`src/rtl/alu_ctrl_if.sv`:
```
// alu_ctrl_if - bus bundle between the ALU sequencer and its environment.
//   command port : i_cmd_valid, i_cmd_fun, o_cmd_ready
//   regfile port : o_rf_rd_en, o_rf_addr, i_rf_rd_data, i_rf_rd_valid
//   ALU port     : o_alu_en, o_alu_fun, o_alu_a, o_alu_b, i_alu_res, i_alu_valid
//   TX byte port : o_tx_data, o_tx_valid, i_tx_ready
//   status       : o_busy, o_err
// Signal prefixes are from the sequencer's point of view.
// The slave modport is the sequencer; master is the surrounding system.
interface alu_ctrl_if #(
    parameter int FUN  = 4,
    parameter int BUSA = 8,
    parameter int BUSB = 8,
    parameter int BUSR = 16,
    parameter int ADDR = 4
);
    logic            i_cmd_valid;
    logic [FUN-1:0]  i_cmd_fun;
    logic            o_cmd_ready;
    logic            o_rf_rd_en;
    logic [ADDR-1:0] o_rf_addr;
    logic [BUSA-1:0] i_rf_rd_data;
    logic            i_rf_rd_valid;
    logic            o_alu_en;
    logic [FUN-1:0]  o_alu_fun;
    logic [BUSA-1:0] o_alu_a;
    logic [BUSB-1:0] o_alu_b;
    logic [BUSR-1:0] i_alu_res;
    logic            i_alu_valid;
    logic [7:0]      o_tx_data;
    logic            o_tx_valid;
    logic            i_tx_ready;
    logic            o_busy;
    logic            o_err;

    modport slave (
        input  i_cmd_valid, i_cmd_fun, i_rf_rd_data, i_rf_rd_valid,
               i_alu_res, i_alu_valid, i_tx_ready,
        output o_cmd_ready, o_rf_rd_en, o_rf_addr, o_alu_en, o_alu_fun,
               o_alu_a, o_alu_b, o_tx_data, o_tx_valid, o_busy, o_err
    );

    modport master (
        output i_cmd_valid, i_cmd_fun, i_rf_rd_data, i_rf_rd_valid,
               i_alu_res, i_alu_valid, i_tx_ready,
        input  o_cmd_ready, o_rf_rd_en, o_rf_addr, o_alu_en, o_alu_fun,
               o_alu_a, o_alu_b, o_tx_data, o_tx_valid, o_busy, o_err
    );
endinterface

```
`src/rtl/alu_ctrl.sv`:
```
// alu_ctrl - sequencer between system controller, register file and ALU.
// Per command: read A (addr 0) and B (addr 1) from the register file, fire
// the ALU for one cycle, capture the result, stream it LSB byte first on a
// valid/ready byte port, then return to idle. One command in flight.
//
// Ports:
//   i_clk     clock, rising edge
//   i_arst_n  asynchronous active-low reset
//   bus       alu_ctrl_if.slave (command, regfile, ALU, TX and status signals)
//
// Optional feature: ALU_DIV0_GUARD_EN. When defined, a divide (fun 3) with
// B==0 does not fire the ALU; the result is forced to all ones and o_err
// pulses for one cycle. When undefined the ALU is always fired and o_err=0.
//
// state | meaning
// ------+-------------------------------------------------
// IDLE  | waiting for a command, o_cmd_ready=1
// RD_A  | register-file read strobe, address 0
// WT_A  | waiting for read data, latch operand A
// RD_B  | register-file read strobe, address 1
// WT_B  | waiting for read data, latch operand B
// EXEC  | ALU enable for one cycle, capture result
// SEND  | stream result bytes LSB first
module alu_ctrl #(
    parameter int FUN  = 4,
    parameter int BUSA = 8,
    parameter int BUSB = 8,
    parameter int BUSR = 16,
    parameter int ADDR = 4
) (
    input logic       i_clk,
    input logic       i_arst_n,
    alu_ctrl_if.slave bus
);

    localparam logic [2:0] IDLE = 3'd0;
    localparam logic [2:0] RD_A = 3'd1;
    localparam logic [2:0] WT_A = 3'd2;
    localparam logic [2:0] RD_B = 3'd3;
    localparam logic [2:0] WT_B = 3'd4;
    localparam logic [2:0] EXEC = 3'd5;
    localparam logic [2:0] SEND = 3'd6;

    localparam int NBYTES = BUSR / 8;
    localparam int IDXW   = (NBYTES > 1) ? $clog2(NBYTES) : 1;
    localparam logic [IDXW-1:0] LAST_IDX = IDXW'(NBYTES - 1);

    logic [2:0]      state_q, state_d;
    logic [FUN-1:0]  fun_q, fun_d;
    logic [BUSA-1:0] a_q, a_d;
    logic [BUSB-1:0] b_q, b_d;
    logic [BUSR-1:0] res_q, res_d;
    logic [IDXW-1:0] idx_q, idx_d;
    logic            div0;

`ifdef ALU_DIV0_GUARD_EN
    assign div0 = (fun_q == FUN'(3)) && (b_q == '0);
`else
    assign div0 = 1'b0;
`endif

    always_comb begin
        state_d = state_q;
        fun_d   = fun_q;
        a_d     = a_q;
        b_d     = b_q;
        res_d   = res_q;
        idx_d   = idx_q;
        case (state_q)
            IDLE: begin
                if (bus.i_cmd_valid) begin
                    fun_d   = bus.i_cmd_fun;
                    state_d = RD_A;
                end
            end
            RD_A: state_d = WT_A;
            WT_A: begin
                if (bus.i_rf_rd_valid) begin
                    a_d     = bus.i_rf_rd_data;
                    state_d = RD_B;
                end
            end
            RD_B: state_d = WT_B;
            WT_B: begin
                if (bus.i_rf_rd_valid) begin
                    b_d     = BUSB'(bus.i_rf_rd_data);
                    state_d = EXEC;
                end
            end
            EXEC: begin
                if (div0)
                    res_d = '1;
                else if (bus.i_alu_valid)
                    res_d = bus.i_alu_res;
                else
                    res_d = '0;
                idx_d   = '0;
                state_d = SEND;
            end
            SEND: begin
                if (bus.i_tx_ready) begin
                    if (idx_q == LAST_IDX) begin
                        idx_d   = '0;
                        state_d = IDLE;
                    end else begin
                        idx_d = idx_q + 1'b1;
                    end
                end
            end
            default: state_d = IDLE;
        endcase
    end

    always_ff @(posedge i_clk or negedge i_arst_n) begin
        if (!i_arst_n) begin
            state_q <= IDLE;
            fun_q   <= '0;
            a_q     <= '0;
            b_q     <= '0;
            res_q   <= '0;
            idx_q   <= '0;
        end else begin
            state_q <= state_d;
            fun_q   <= fun_d;
            a_q     <= a_d;
            b_q     <= b_d;
            res_q   <= res_d;
            idx_q   <= idx_d;
        end
    end

    // All control outputs decode from the registered state, so a reset
    // clears them immediately and nothing partial escapes afterwards.
    assign bus.o_cmd_ready = (state_q == IDLE);
    assign bus.o_busy      = (state_q != IDLE);
    assign bus.o_rf_rd_en  = (state_q == RD_A) || (state_q == RD_B);
    assign bus.o_rf_addr   = ((state_q == RD_B) || (state_q == WT_B)) ? ADDR'(1) : '0;
    assign bus.o_alu_en    = (state_q == EXEC) && !div0;
    assign bus.o_err       = (state_q == EXEC) && div0;
    assign bus.o_alu_fun   = fun_q;
    assign bus.o_alu_a     = a_q;
    assign bus.o_alu_b     = b_q;
    assign bus.o_tx_valid  = (state_q == SEND);
    assign bus.o_tx_data   = bus.o_tx_valid ? res_q[{idx_q, 3'b000} +: 8] : 8'h00;

endmodule
```
`src/flat_wrapper.sv`:
```
// flat-port wrapper written by rule: the top's interface ports become plain ports
module alu_ctrl_flat 
#(
    parameter int FUN  = 4,
    parameter int BUSA = 8,
    parameter int BUSB = 8,
    parameter int BUSR = 16,
    parameter int ADDR = 4
)
  (i_clk, i_arst_n, bus_i_cmd_valid, bus_i_cmd_fun, bus_i_rf_rd_data, bus_i_rf_rd_valid, bus_i_alu_res, bus_i_alu_valid, bus_i_tx_ready, bus_o_cmd_ready, bus_o_rf_rd_en, bus_o_rf_addr, bus_o_alu_en, bus_o_alu_fun, bus_o_alu_a, bus_o_alu_b, bus_o_tx_data, bus_o_tx_valid, bus_o_busy, bus_o_err);
  alu_ctrl_if #(.FUN(FUN), .BUSA(BUSA), .BUSB(BUSB), .BUSR(BUSR), .ADDR(ADDR)) bus_i ();
  input logic i_clk;
  input logic i_arst_n;
  input wire logic [$bits(bus_i.i_cmd_valid)-1:0] bus_i_cmd_valid;
  input wire logic [$bits(bus_i.i_cmd_fun)-1:0] bus_i_cmd_fun;
  input wire logic [$bits(bus_i.i_rf_rd_data)-1:0] bus_i_rf_rd_data;
  input wire logic [$bits(bus_i.i_rf_rd_valid)-1:0] bus_i_rf_rd_valid;
  input wire logic [$bits(bus_i.i_alu_res)-1:0] bus_i_alu_res;
  input wire logic [$bits(bus_i.i_alu_valid)-1:0] bus_i_alu_valid;
  input wire logic [$bits(bus_i.i_tx_ready)-1:0] bus_i_tx_ready;
  output wire logic [$bits(bus_i.o_cmd_ready)-1:0] bus_o_cmd_ready;
  output wire logic [$bits(bus_i.o_rf_rd_en)-1:0] bus_o_rf_rd_en;
  output wire logic [$bits(bus_i.o_rf_addr)-1:0] bus_o_rf_addr;
  output wire logic [$bits(bus_i.o_alu_en)-1:0] bus_o_alu_en;
  output wire logic [$bits(bus_i.o_alu_fun)-1:0] bus_o_alu_fun;
  output wire logic [$bits(bus_i.o_alu_a)-1:0] bus_o_alu_a;
  output wire logic [$bits(bus_i.o_alu_b)-1:0] bus_o_alu_b;
  output wire logic [$bits(bus_i.o_tx_data)-1:0] bus_o_tx_data;
  output wire logic [$bits(bus_i.o_tx_valid)-1:0] bus_o_tx_valid;
  output wire logic [$bits(bus_i.o_busy)-1:0] bus_o_busy;
  output wire logic [$bits(bus_i.o_err)-1:0] bus_o_err;
  assign bus_i.i_cmd_valid = bus_i_cmd_valid;
  assign bus_i.i_cmd_fun = bus_i_cmd_fun;
  assign bus_i.i_rf_rd_data = bus_i_rf_rd_data;
  assign bus_i.i_rf_rd_valid = bus_i_rf_rd_valid;
  assign bus_i.i_alu_res = bus_i_alu_res;
  assign bus_i.i_alu_valid = bus_i_alu_valid;
  assign bus_i.i_tx_ready = bus_i_tx_ready;
  assign bus_o_cmd_ready = bus_i.o_cmd_ready;
  assign bus_o_rf_rd_en = bus_i.o_rf_rd_en;
  assign bus_o_rf_addr = bus_i.o_rf_addr;
  assign bus_o_alu_en = bus_i.o_alu_en;
  assign bus_o_alu_fun = bus_i.o_alu_fun;
  assign bus_o_alu_a = bus_i.o_alu_a;
  assign bus_o_alu_b = bus_i.o_alu_b;
  assign bus_o_tx_data = bus_i.o_tx_data;
  assign bus_o_tx_valid = bus_i.o_tx_valid;
  assign bus_o_busy = bus_i.o_busy;
  assign bus_o_err = bus_i.o_err;
  alu_ctrl #(.FUN(FUN), .BUSA(BUSA), .BUSB(BUSB), .BUSR(BUSR), .ADDR(ADDR)) u_core (.i_clk(i_clk), .i_arst_n(i_arst_n), .bus(bus_i));
endmodule
```
`config.mk`:
```
export PLATFORM = ihp-sg13g2
export DESIGN_NAME = alu_ctrl_flat
export DESIGN_NICKNAME = d
export VERILOG_FILES = /design/src/rtl/alu_ctrl_if.sv /design/src/rtl/alu_ctrl.sv /design/src/flat_wrapper.sv
export SDC_FILE = /design/constraint.sdc
export NUM_CORES = 1
export LEC_CHECK = 0
export ABC_AREA = 1
export BUFFER_PORTS_ARGS = -buffer_cell sg13g2_buf_2
export CAP_MARGIN = 20
export CORE_UTILIZATION = 33
export DETAILED_ROUTE_END_ITERATION = 10
export PLACE_DENSITY = 0.63
export SLEW_MARGIN = 0
export SYNTH_ARGS = -nofsm -noshare
export SYNTH_HDL_FRONTEND = slang
export SYNTH_SLANG_ARGS = --single-unit
export TNS_END_PERCENT = 50
```
`constraint.sdc`:
```
create_clock -name i_clk -period 0.8 [get_ports i_clk]
set_input_delay 0.04 -clock i_clk [delete_from_list [all_inputs] [get_ports i_clk]]
set_output_delay 0.04 -clock i_clk [all_outputs]
set_load 0.01 [all_outputs]
```
## Word-level counts from Yosys, hierarchy flattened

Cells that the tools add are included.

- Muxes and demuxes: 12
- Shifts and indexed selects: 1
- Add/subtract/negate cells: 1
- Reduce and logical (&&, ||, !) cells: 10
- Eq/ne operators: 11

Operators by type and width:

| cell | count |
|---|---|
| case mux 3 bit (7 select lines) | 1 |
| 2-to-1 mux 16 bit | 1 |
| indexed part select 16 x 5 -> 8 bit | 1 |
| 2-to-1 mux 3 bit | 5 |
| inequality test 2 bit, second input constant | 5 |
| == test 3 bit, second input constant | 3 |
| 2-to-1 mux 8 bit | 1 |
| AND reduction 2 bit | 4 |
| == test 3 x 2 -> 1 bit, second input constant | 2 |
| AND reduction 5 bit | 1 |
| == test 3 x 1 -> 1 bit, second input constant | 1 |
| zero test 3 bit | 1 |
| 2-to-1 mux 1 bit | 3 |
| nonzero test 3 bit | 1 |
| logical OR 1 bit | 2 |
| case mux 1 bit (2 select lines) | 1 |
| nonzero test 2 bit | 1 |
| adder 1 bit, second input constant | 1 |

- Word-level logic and storage cells: 41
- Register bits after elaboration: 40
- Input bits: 34
- Output and inout bits: 38

## Logic depth before layout (Yosys ltp)

Gate-level depths: netlist of run 1.

- Depth after elaboration: 4
- Gate-level depth with buffers: 7
- Gate-level depth less buffers: 7

## Worst setup path before layout of run 1

No wires, ideal clock.

- Path kind: flip-flop to flip-flop
- Start: reg u_core.state_q[1]
- End: reg u_core.a_q[0] (netlist: u_core.bus.o_alu_a[0])
- Period minus slack after synthesis: 0.833 ns
- Slack: -0.033 ns
- Buffers on the path: 1
- Arrival: 0.707 ns
- Stages on the path, launching flop included: 5
- Library setup time: 0.126 ns
- Data required time: 0.674 ns
- Path through: dfrbpq_1 -> nand3_1 -> nand2b_2 -> buf_8 -> o21ai_1

- Cells in the longest elaborated chain, start to end: 2

RTL lines:

| item | line | RTL |
|---|---|---|
| start: declaration | alu_ctrl.sv:48 | `logic [2:0] state_q, state_d;` |
| start signal: assignment | alu_ctrl.sv:123 | `state_q <= state_d;` |
| == test 3 x 2 -> 1 bit | alu_ctrl.sv:69 | `case (state_q)` |
| AND reduction 2 bit (no source line) | - |  |
| end signal: assignment | alu_ctrl.sv:118 | `a_q <= '0;` |
| end signal: assignment | alu_ctrl.sv:125 | `a_q <= a_d;` |
| end: declaration | alu_ctrl.sv:50 | `logic [BUSA-1:0] a_q, a_d;` |

No other way between the ends.
A chain may end at the register's enable or synchronous reset.

## Final worst setup path of run 1

- Start: reg u_core.state_q[1]
- End: reg u_core.a_q[6] (netlist: u_core.bus.o_alu_a[6])

Same word-level chain as after synthesis.

==> out/results.tsv, run 1 <==
stage	metric	value	unit
pwr	peak supply drop	9.70	mV
detailed_routing	post-route ant nets	0	
sta	FMAX	1.05	GHz
placed_design	Setup WS pre-CTS	-0.0671	ns
logic_synthesis	top cells by area, synth	dfrbpq_1 (58%), nand2_1 (9.7%), o21ai_1 (9.1%)	
cells_and_area	nets	395	
logic_synthesis	mux share of post-synthesis cell area	0.0214	
die	n_taps	0	
logic_synthesis	compound-gate portion of the synthesized area	0.118	
placed_design	GP Congestion	0.494	
die	Die Wd	136	um
detailed_routing	total routed wirelength	8040	um
die	core box area	0.00991	sq mm
die	io pins	72	
logic_synthesis	Seq/Total Area, Yosys	0.579	
cells_and_area	most common cell after layout, fill and taps aside	buf_2	
sta	Worst Skew	0.00465	ns
cells_and_area	area delta synth->final	58.2	%
logic_synthesis	simple-gate share of the synthesized area	0.182	
placed_design	Buffers on Ports	67	
status	failing checks	negative setup slack	
sta	Fin. Hold Viols	0	
detailed_routing	via count	1814	
die	Die Y	136	um
global_routing	first-pass GRT wire length	12500	um
die	Initial Utilization	0.342	
detailed_routing	# DRC	0	
sta	Slew Limit Headroom	0.934	
clock_tree	clk slew on worst S/H paths	0.04	ns
die	die area	0.0186	sq mm
setup_path	Slowest-stage cell, CP	dfrbpq_2	
status	outcome	complete, but fails checks	
sta	worst slew pin tran	0.165	ns
pwr	Pleak	325	nW
sta	RSZ-0062 raised after global routing	yes	
global_routing	total track usage	0.0621	
global_routing	initial antenna violation count	0	
sta	fin crit period	0.954	ns
clock_tree	Clock Tree Buf Depth	2	
setup_path	Arr. time, crit path	1.05	ns
cells_and_area	commonest cells after routing, fill and taps aside	buf_2 (71), nand2_1 (42), dfrbpq_1 (37)	
logic_synthesis	syn_area_per_cell	15.8	sq um
clock_tree	clock sink count	40	
setup_path	crit path max fanout	8	
logic_synthesis	synth unique cells	20	
cells_and_area	share of layout cells above drive strength 1	0.358	
placed_design	Inst Count DP	309	
logic_synthesis	Post-Syn Instances	214	
global_routing	largest net degree at the start of global routing	9	
placed_design	Detail Placement HPWL	5790	um
sta	Setup WS post-layout	-0.154	ns
setup_path	Crit path required time	0.90	ns
sta	Tcrit/Tclk final	1.19	
detailed_routing	DRT iter0 DRCs	112	
run	Max Cap Viol	0	
clock_tree	H-tree levels	3	
sta	Slew Viols, Final	0	
detailed_routing	Wirelength per Cell	22.0	um
die	row cnt	26	
setup_path	CP cell instances	buf_8, buf_8, nand3_1, nand2b_2, buf_8, o21ai_1	
logic_synthesis	yosys warns	1	
cells_and_area	Util after Layout	0.540	
logic_synthesis	post-synth top area share	0.579	
worst_hold_path	hold crit path type	in2reg	
global_routing	gr ovfl total	0	
global_routing	vias in the first global route	1948	
cells_and_area	Inserted Diodes	0	
setup_path	crit path kind	reg2reg	
setup_path	startpoint type of the worst setup path	register	
sta	Final setup viols	54	
logic_synthesis	FF+latch count, synth	40	
detailed_routing	Pre-antenna DRT Iters	6	
setup_path	Crit path top cell by count	buf_8	
setup_path	slowest stage delay, CP	0.21	ns
logic_synthesis	main combinational cell family by area after synthesis	simple AND/OR/NAND/NOR gates	
clock_tree	root buffer cell	buf_4	
setup_path	Setup crit end kind	register	
clock_tree	Worst-Skew Late Latency	0.22	ns
sta	max-fanout violation count	0	
logic_synthesis	Yosys top cell by area	dfrbpq_1	
clock_tree	CTS Buf Count	9	
logic_synthesis	xor and xnor area share after synthesis	0	
clock_tree	CTS tree	built	
logic_synthesis	Mapped Area	0.00338	sq mm
detailed_routing	vias per std cell	4.96	
cells_and_area	Non-Filler Instances	366	
pwr	Pwr Density	1470	mW/mm^2
==> cell usage after synthesis, drive strengths merged <==
master,instances
inv,36
mux2,4
nand4,1
nand2b,2
nor2,2
dfrbpq,40
tielo,1
nand2,46
buf,13
nor2b,1
o21ai,34
a21oi,10
nand3,24
==> through the flow <==
| stage | power (mW) | cell area [sq um] | TNS [ns] | hold slack (ns) |
|---|---|---|---|---|
| floorplan | 5.38 | 3410 | -0.192 | 0.137 |
| global placement | 6.31 | 4280 | -0.184 | 0.214 |
| detailed placement | 6.35 | 4280 | -0.938 | 0.217 |
| CTS | 7.79 | 5240 | -4.37 | 0.00274 |
| global route | 8.37 | 5350 | -7.95 | 0.00689 |
| finish | 7.89 | 5350 | -5.13 | 0.0141 |
==> power by group <==
group | internal [mW] | switching [mW]
registers | 4.00 | 0.324
logic | 1.40 | 1.20
clock network | 0.510 | 0.448
total | 5.91 | 1.97
==> area by class of cell <==
type                    instances  area (sq um)
clock buffers                  16           181
fillers                       574          4550
inverters                      36           216
multi-input cells             124          1160
flip-flops and latches         40          1970
tie cells                       4          29.0
repair buffers                146          1800
==> layer usage <==
layer	up-vias	wire length (um)	track usage
Metal1	1005	-	-
Metal2	780	4900	0.173
Metal3	29	2920	0.0858
Metal4	0	217	0
Metal5	-	0	0
==> cells by family after synthesis <==
| group | count (synthesis) |
|---|---|
| other | 1 |
| flip-flops | 40 |
| AO/OA/AOI/OAI | 44 |
| buffers and inverters | 49 |
| AND/OR/NAND/NOR | 76 |
| multiplexers | 4 |
==> worst max-delay path, delay by kind of cell (launching register included) <==
family                 cells  cell delay, ns
flip-flops                 1            0.21
AO/OA/AOI/OAI              1            0.08
AND/OR/NAND/NOR            2            0.29
buffers and inverters      3            0.24
==> registers in the layout (all words and copies together) (netlist names) <==
signal                count
u_core.bus.o_alu_a        8
u_core.bus.o_alu_fun      4
u_core.state_q            3
u_core.res_q             16
u_core.idx_q              1
u_core.bus.o_alu_b        8
==> worst paths after layout <==
path	end	cells past startpoint	startpoint	slack, ns
hold reg to reg	u_core.bus.o_alu_b[7]	2	u_core.bus.o_alu_b[7]	0.29
setup / recovery	u_core.bus.o_alu_a[6]	6	u_core.state_q[1]	-0.15
max in group asynchronous	u_core.bus.o_alu_b[1]	3	i_arst_n	0.51
hold / removal	u_core.bus.o_alu_a[6]	3	bus_i_rf_rd_data[6]	0.01
min in group asynchronous	u_core.bus.o_alu_fun[3]	1	i_arst_n	0.03
setup reg to reg	u_core.bus.o_alu_a[6]	6	u_core.state_q[1]	-0.15
==> timing repair <==
action	in CTS	in global routing
pin swaps	9	5
setup endpoints to repair	53	54
hold buffers	22	2
resized for setup	42	9
endpoints found under the hold margin	22	2
setup buffers	17	3
(Power assumes the default switching activity.)
==> run 2: changes to the inputs <==
Settings changed: CORE_MARGIN from default to 20, SKIP_CTS_REPAIR_TIMING from default to 1.
==> run 2 against run 1 <==
Compared with the run above: the flow still finishes with violations (negative setup slack); hold slack got worse by 0.0040 ns; final cell count unchanged; clock skew decreased by 0.00061 ns; via count increased by 0.22%; die area increased by 7.5%; maximum frequency decreased by 3.2%; global-route usage decreased by 0.82 points; clock power decreased by 0.9%; sequential power about the same; combinational power decreased by 9.2%; critical endpoint is now bus_o_tx_data[0].
==> out/results.tsv, run 2 (same netlist as run 1, synthesis figures left out) <==
stage	metric	value	unit	change
status	outcome	complete, but fails checks		
status	failing checks	negative setup slack		
pwr	Pwr Density	1480	mW/mm^2	+0.62%
sta	setup tns final	-4.23	ns	+0.907 ns
die	core box area	0.00991	sq mm	unchanged
cells_and_area	commonest cells after routing, fill and taps aside	buf_2 (76), nand2_1 (41), buf_1 (38)		
cells_and_area	register name with the most flops	u_core.res_q		
setup_path	Register-to-Register Path Depth	8		+2
global_routing	gr ovfl total	0		unchanged
placed_design	Detail Placement HPWL	6070	um	+4.8%
global_routing	vias in the first global route	1794		-7.9%
placed_design	GP Congestion	0.527		+6.7%
setup_path	Slowest-stage cell, CP	dfrbpq_2		
setup_path	WP depth	6		unchanged
die	Die Y	141	um	+3.7%
clock_tree	CTS tree	built		
setup_path	crit path buf inv count	4		+1
sta	fin crit period	0.986	ns	+0.0311 ns
pwr	sw power	1.94	mW	-1.8%
setup_path	CP cell instances	inv_4, nand3_1, buf_2, buf_8, a21oi_1, buf_2		
setup_path	crit path kind	reg2out		
clock_tree	clock sink count	40		unchanged
clock_tree	Worst-Skew Late Latency	0.23	ns	about the same
sta	Tcrit/Tclk final	1.23		+0.0389
sta	worst slew pin tran	0.221	ns	+0.0566 ns
detailed_routing	total routed wirelength	8120	um	+1.1%
clock_tree	clk slew on worst S/H paths	0.04	ns	about the same
sta	Slew Limit Headroom	0.912		-0.0226
die	die area	0.0200	sq mm	+7.5%
clock_tree	CTS Buf Count	9		unchanged
worst_hold_path	WHS Path Cells	3		unchanged
detailed_routing	Pre-antenna DRT Iters	5		-1
pwr	Overall Power	7.63	mW	-3.2%
pwr	peak supply drop	13.3	mV	+38%
pwr	Net Sw Frac	0.254		+0.00380
cells_and_area	nets	397		+0.51%
cells_and_area	area delta synth->final	52.2	%	
setup_path	crit path max fanout	5		-3
placed_design	Buffers on Ports	67		unchanged
global_routing	largest net degree at the start of global routing	9		unchanged
cells_and_area	Inserted Diodes	0		unchanged
setup_path	Crit path required time	0.76	ns	-0.14 ns
pwr	Cell Int Power	5.69	mW	-3.7%
setup_path	Setup crit end kind	output port		
pwr	Combinational Power Share	0.309		-0.021
pwr	Pleak	332	nW	+2.3%
die	row cnt	26		unchanged
clock_tree	Clock Tree Buf Depth	2		unchanged
global_routing	total track usage	0.0539		-0.00820
sta	FMAX	1.01	GHz	-3.2%
setup_path	startpoint type of the worst setup path	register		
global_routing	initial antenna violation count	0		unchanged
global_routing	first-pass GRT wire length	11400	um	-8.6%
detailed_routing	via count	1818		+0.22%
sta	Setup WS post-layout	-0.186	ns	-0.0311 ns
setup_path	family with the most delay on the worst path	buffers and inverters		
run	Max Cap Viol	0		unchanged
setup_path	Arr. time, crit path	0.95	ns	-0.10 ns
cells_and_area	Util after Layout	0.520		-0.0207
clock_tree	root buffer cell	buf_4		
cells_and_area	most common cell after layout, fill and taps aside	buf_2		
die	io pins	72		unchanged
setup_path	slowest stage delay, CP	0.21	ns	about the same
die	Initial Utilization	0.342		unchanged
die	Die Wd	141	um	+3.7%
sta	Final setup viols	49		-9.3%
die	n_taps	0		unchanged
clock_tree	H-tree levels	3		unchanged
pwr	clock power share	0.124		+0.002
detailed_routing	# DRC	0		unchanged
detailed_routing	DRT iter0 DRCs	92		-18%
detailed_routing	vias per std cell	4.97		+0.22%
sta	max-fanout violation count	0		unchanged
setup_path	Crit path top cell by count	buf_2		
worst_hold_path	hold crit path type	in2reg		
sta	Fin. Hold Viols	0		unchanged
pwr	Seq pwr share	0.567		+0.018
detailed_routing	post-route ant nets	0		unchanged
sta	Slew Viols, Final	0		unchanged
sta	RSZ-0062 raised after global routing	yes		
cells_and_area	max reg flops	16		unchanged
detailed_routing	Wirelength per Cell	22.2	um	+1.1%
cells_and_area	share of layout cells above drive strength 1	0.331		-0.0273
sta	final hold slack	0.0101	ns	-0.00400 ns
sta	Worst Skew	0.00405	ns	-0.000606 ns
[run 2: changes by cell type in the layout (fill, tap and decap cells not counted), sizes merged]
cell         change
dlygate4sd3      +3
buf              -3
[run 2: worst paths after layout]
| path | endpoint | start | slack (ns) |
|---|---|---|---|
| worst max-delay path | bus_o_tx_data[0] | u_core.state_q[0] | -0.19 |
| worst min-delay path | u_core.bus.o_alu_a[3] | bus_i_rf_rd_data[3] | 0.01 |
| worst max register to register | u_core.res_q[14] | u_core.state_q[1] | -0.15 |
| worst min register to register | u_core.bus.o_alu_a[1] | u_core.bus.o_alu_a[1] | 0.29 |
| max in group asynchronous | u_core.bus.o_alu_a[4] | i_arst_n | 0.07 |
| min in group asynchronous | u_core.bus.o_alu_b[7] | i_arst_n | 0.38 |
[run 2: cell type report]
| class | count | area, sq um |
|---|---|---|
| Clock buffer | 14 | 167 |
| Fill cell | 594 | 4760 |
| Inverter | 36 | 212 |
| Multi-Input combinational cell | 124 | 1140 |
| Sequential cell | 40 | 1970 |
| Tie cell | 4 | 29.0 |
| Timing Repair Buffer | 148 | 1640 |
[run 2: per-layer routing]
metal / GRT usage / wire length [um] / vias to the layer above
Metal1: - / - / 1013
Metal2: 0.140 / 4840 / 783
Metal4: 0 / 102 / 0
Metal5: 0 / 0 / -
Metal3: 0.0826 / 3180 / 22
[run 2: power by group through the flow]
stage	logic (mW)	registers, mW	clock network (mW)
after global placement	2.01	4.35	0
after detailed placement	2.05	4.35	0
after global routing	2.61	4.39	1.06
final	2.36	4.33	0.949
after floorplan	0.992	4.39	0
after CTS	2.06	4.33	0.987
[run 2: through the flow]
step	setup slack [ns]	instances	area, sq um
3_3_place_gp	-0.0621	311	4270
5_1_grt	-0.274	366	5150
4_1_cts	-0.337	326	4450
6_report	-0.186	366	5150
3_5_place_dp	-0.175	312	4280
2_1_floorplan	-0.0240	217	3410
[run 2: worst min-delay path, delay by kind of cell]
kind            cells  cell delay [ns]
compound gates      1             0.06
buf+inv             2             0.11
==> run 3: changes to the inputs <==
Settings changed: BUFFER_PORTS_ARGS -buffer_cell sg13g2_buf_2 to -buffer_cell sg13g2_buf_4, REMOVE_ABC_BUFFERS from default to 1.
==> run 3 against run 2 <==
Compared with the run above: sequential power about the same; first-iteration DRC count increased by 7.6%; final cell count decreased by 1.9%; clock skew increased by 0.0027 ns; largest cell class is now buffers; utilization increased by 3.6 points; clock power decreased by 11%; sequential cell count unchanged; routed wire length decreased by 2.0%; combinational power increased by 14%; the run still ends with negative setup slack unresolved; critical endpoint unchanged; total power increased by 3.0%; worst setup slack got worse by 0.040 ns.
==> out/results.tsv, run 3 (same netlist as run 1, synthesis figures left out) <==
stage	metric	value	unit	change
detailed_routing	# DRC	0		unchanged
die	core box area	0.00991	sq mm	unchanged
global_routing	gr ovfl total	0		unchanged
cells_and_area	multi-input combinational cell area	0.00117	sq mm	+2.7%
detailed_routing	Pre-antenna DRT Iters	4		-1
die	Die Y	141	um	unchanged
global_routing	first-pass GRT wire length	11600	um	+1.9%
detailed_routing	post-route ant nets	0		unchanged
placed_design	Detail Placement HPWL	6170	um	+1.7%
sta	Tcrit/Tclk final	1.28		+0.0502
setup_path	startpoint type of the worst setup path	register		
setup_path	critical path startpoint	u_core.state_q[0]		
clock_tree	Clock Tree Buf Depth	2		unchanged
detailed_routing	Wirelength per Cell	22.2	um	about the same
sta	max-fanout violation count	0		unchanged
global_routing	largest net degree at the start of global routing	9		unchanged
status	failing checks	negative setup slack		
pwr	Pwr Density	1430	mW/mm^2	-3.6%
setup_path	family with the most delay on the worst path	buffers and inverters		
setup_path	worst r2r src	u_core.state_q[1]		
sta	Slew Limit Headroom	0.911		about the same
clock_tree	CTS tree	built		
die	Initial Utilization	0.342		unchanged
sta	Worst Skew	0.00675	ns	+0.00270 ns
die	n_taps	0		unchanged
setup_path	WP depth	5		-1
detailed_routing	via count	1768		-2.8%
setup_path	Reg-to-Reg End	u_core.res_q[12]		
sta	setup tns final	-5.94	ns	-1.72 ns
setup_path	Crit path top cell by count	buf_4		
setup_path	Slowest-stage cell, CP	dfrbpq_2		
die	row cnt	26		unchanged
die	Die Wd	141	um	unchanged
sta	FMAX	0.975	GHz	-3.9%
pwr	Overall Power	7.86	mW	+3.0%
setup_path	Register-to-Register Path Depth	7		-1
worst_hold_path	hold crit path type	in2reg		
cells_and_area	storage element area	0.00197	sq mm	unchanged
sta	fin crit period	1.03	ns	+0.0402 ns
placed_design	GP Congestion	0.534		+1.4%
sta	Setup WS post-layout	-0.226	ns	-0.0402 ns
setup_path	Setup crit end kind	output port		
detailed_routing	total routed wirelength	7960	um	-2.0%
cells_and_area	max reg flops	16		unchanged
cells_and_area	register name with the most flops	u_core.res_q		
die	die area	0.0200	sq mm	unchanged
sta	Slew Viols, Final	0		unchanged
run	Max Cap Viol	0		unchanged
detailed_routing	DRT iter0 DRCs	99		+7.6%
cells_and_area	fill count	547		-7.9%
sta	Fin. Hold Viols	0		unchanged
clock_tree	CTS Buf Count	9		unchanged
setup_path	crit path max fanout	5		unchanged
setup_path	Crit path required time	0.76	ns	about the same
clock_tree	Worst-Skew Late Latency	0.23	ns	about the same
cells_and_area	most common cell after layout, fill and taps aside	buf_4		
cells_and_area	nets	395		-0.50%
cells_and_area	commonest cells after routing, fill and taps aside	buf_4 (77), nand2_1 (40), dfrbpq_1 (37)		
clock_tree	root buffer cell	buf_4		
clock_tree	clk slew on worst S/H paths	0.04	ns	about the same
global_routing	vias in the first global route	1838		+2.5%
global_routing	total track usage	0.0534		-0.000460
cells_and_area	Inserted Diodes	0		unchanged
detailed_routing	vias per std cell	4.92		-0.85%
setup_path	r2r setup slk	-0.13	ns	+0.02 ns
setup_path	Arr. time, crit path	0.99	ns	+0.04 ns
cells_and_area	area delta synth->final	62.6	%	
setup_path	CP endpoint	bus_o_tx_data[0]		
setup_path	crit path buf inv count	3		-1
setup_path	crit path kind	reg2out		
cells_and_area	share of layout cells above drive strength 1	0.370		+0.0399
sta	worst slew pin tran	0.223	ns	+0.00148 ns
setup_path	slowest stage delay, CP	0.20	ns	about the same
global_routing	initial antenna violation count	0		unchanged
setup_path	CP cell instances	inv_4, nand3_1, buf_4, a21oi_2, buf_4		
sta	RSZ-0062 raised after global routing	yes		
pwr	peak supply drop	17.4	mV	+30%
die	io pins	72		unchanged
placed_design	Buffers on Ports	67		unchanged
clock_tree	clock sink count	40		unchanged
pwr	Pleak	324	nW	-2.5%
status	outcome	complete, but fails checks		
clock_tree	H-tree levels	3		unchanged
sta	Final setup viols	54		+10%
[run 3: metrics by stage]
step / instance area (sq um) / setup WS [ns] / util / instances / hold slack, ns
finish: 5500 / -0.226 / 0.555 / 359 / 0.00847
global route: 5500 / -0.309 / 0.555 / 359 / 0.00235
CTS: 4820 / -0.343 / 0.487 / 323 / -0.0254
detailed placement: 4690 / -0.101 / 0.474 / 314 / 0.213
global placement: 4690 / -0.0725 / 0.474 / 314 / 0.212
floorplan: 3280 / -0.132 / - / 204 / 0.137
[run 3: power by group]
part	internal (mW)	total (mW)	switching (mW)
registers	4.00	4.34	0.340
logic	1.50	2.68	1.18
clock network	0.412	0.841	0.428
[run 3: routing by layer]
| metal | routed length, um | track usage | part of all wire | up-vias |
|---|---|---|---|---|
| Metal1 | - | - | - | 1003 |
| Metal2 | 3980 | 0.115 | 0.50 | 757 |
| Metal3 | 3950 | 0.100 | 0.50 | 8 |
| Metal4 | 27 | 0 | 0.0034 | 0 |
| Metal5 | 0 | 0 | 0 | - |
[run 3: layout make-up]
type,instances,area share
Clock buffer,9,0.0237
Inverter,36,0.0382
Multi-Input combinational cell,124,0.212
Sequential cell,40,0.357
Tie cell,4,0.00528
Timing Repair Buffer,146,0.363
[run 3: worst reg2reg max path, stage delays in order (launching register included)]
cell and delay [ns]:
dfrbpq_2 0.20, inv_1 0.04, nand3_1 0.13, inv_2 0.13
buf_2 0.11, buf_8 0.07, nand3_1 0.08, o21ai_1 0.05
[run 3: worst min-delay path by stage]
| stage | from | endpoint | slack [ns] | cells after the start |
|---|---|---|---|---|
| 2_1_floorplan | i_arst_n | u_core.bus.o_alu_a[0] | 0.14 | 0 |
| 4_1_cts | bus_i_alu_res[11] | u_core.res_q[11] | -0.03 | 3 |
| 5_1_grt | bus_i_cmd_fun[3] | u_core.bus.o_alu_fun[3] | 0.002 | 2 |
| 3_3_place_gp | bus_i_alu_res[9] | u_core.res_q[9] | 0.21 | 3 |
| 6_report | bus_i_rf_rd_data[2] | u_core.bus.o_alu_b[2] | 0.008 | 3 |
| 3_5_place_dp | bus_i_alu_res[11] | u_core.res_q[11] | 0.21 | 3 |
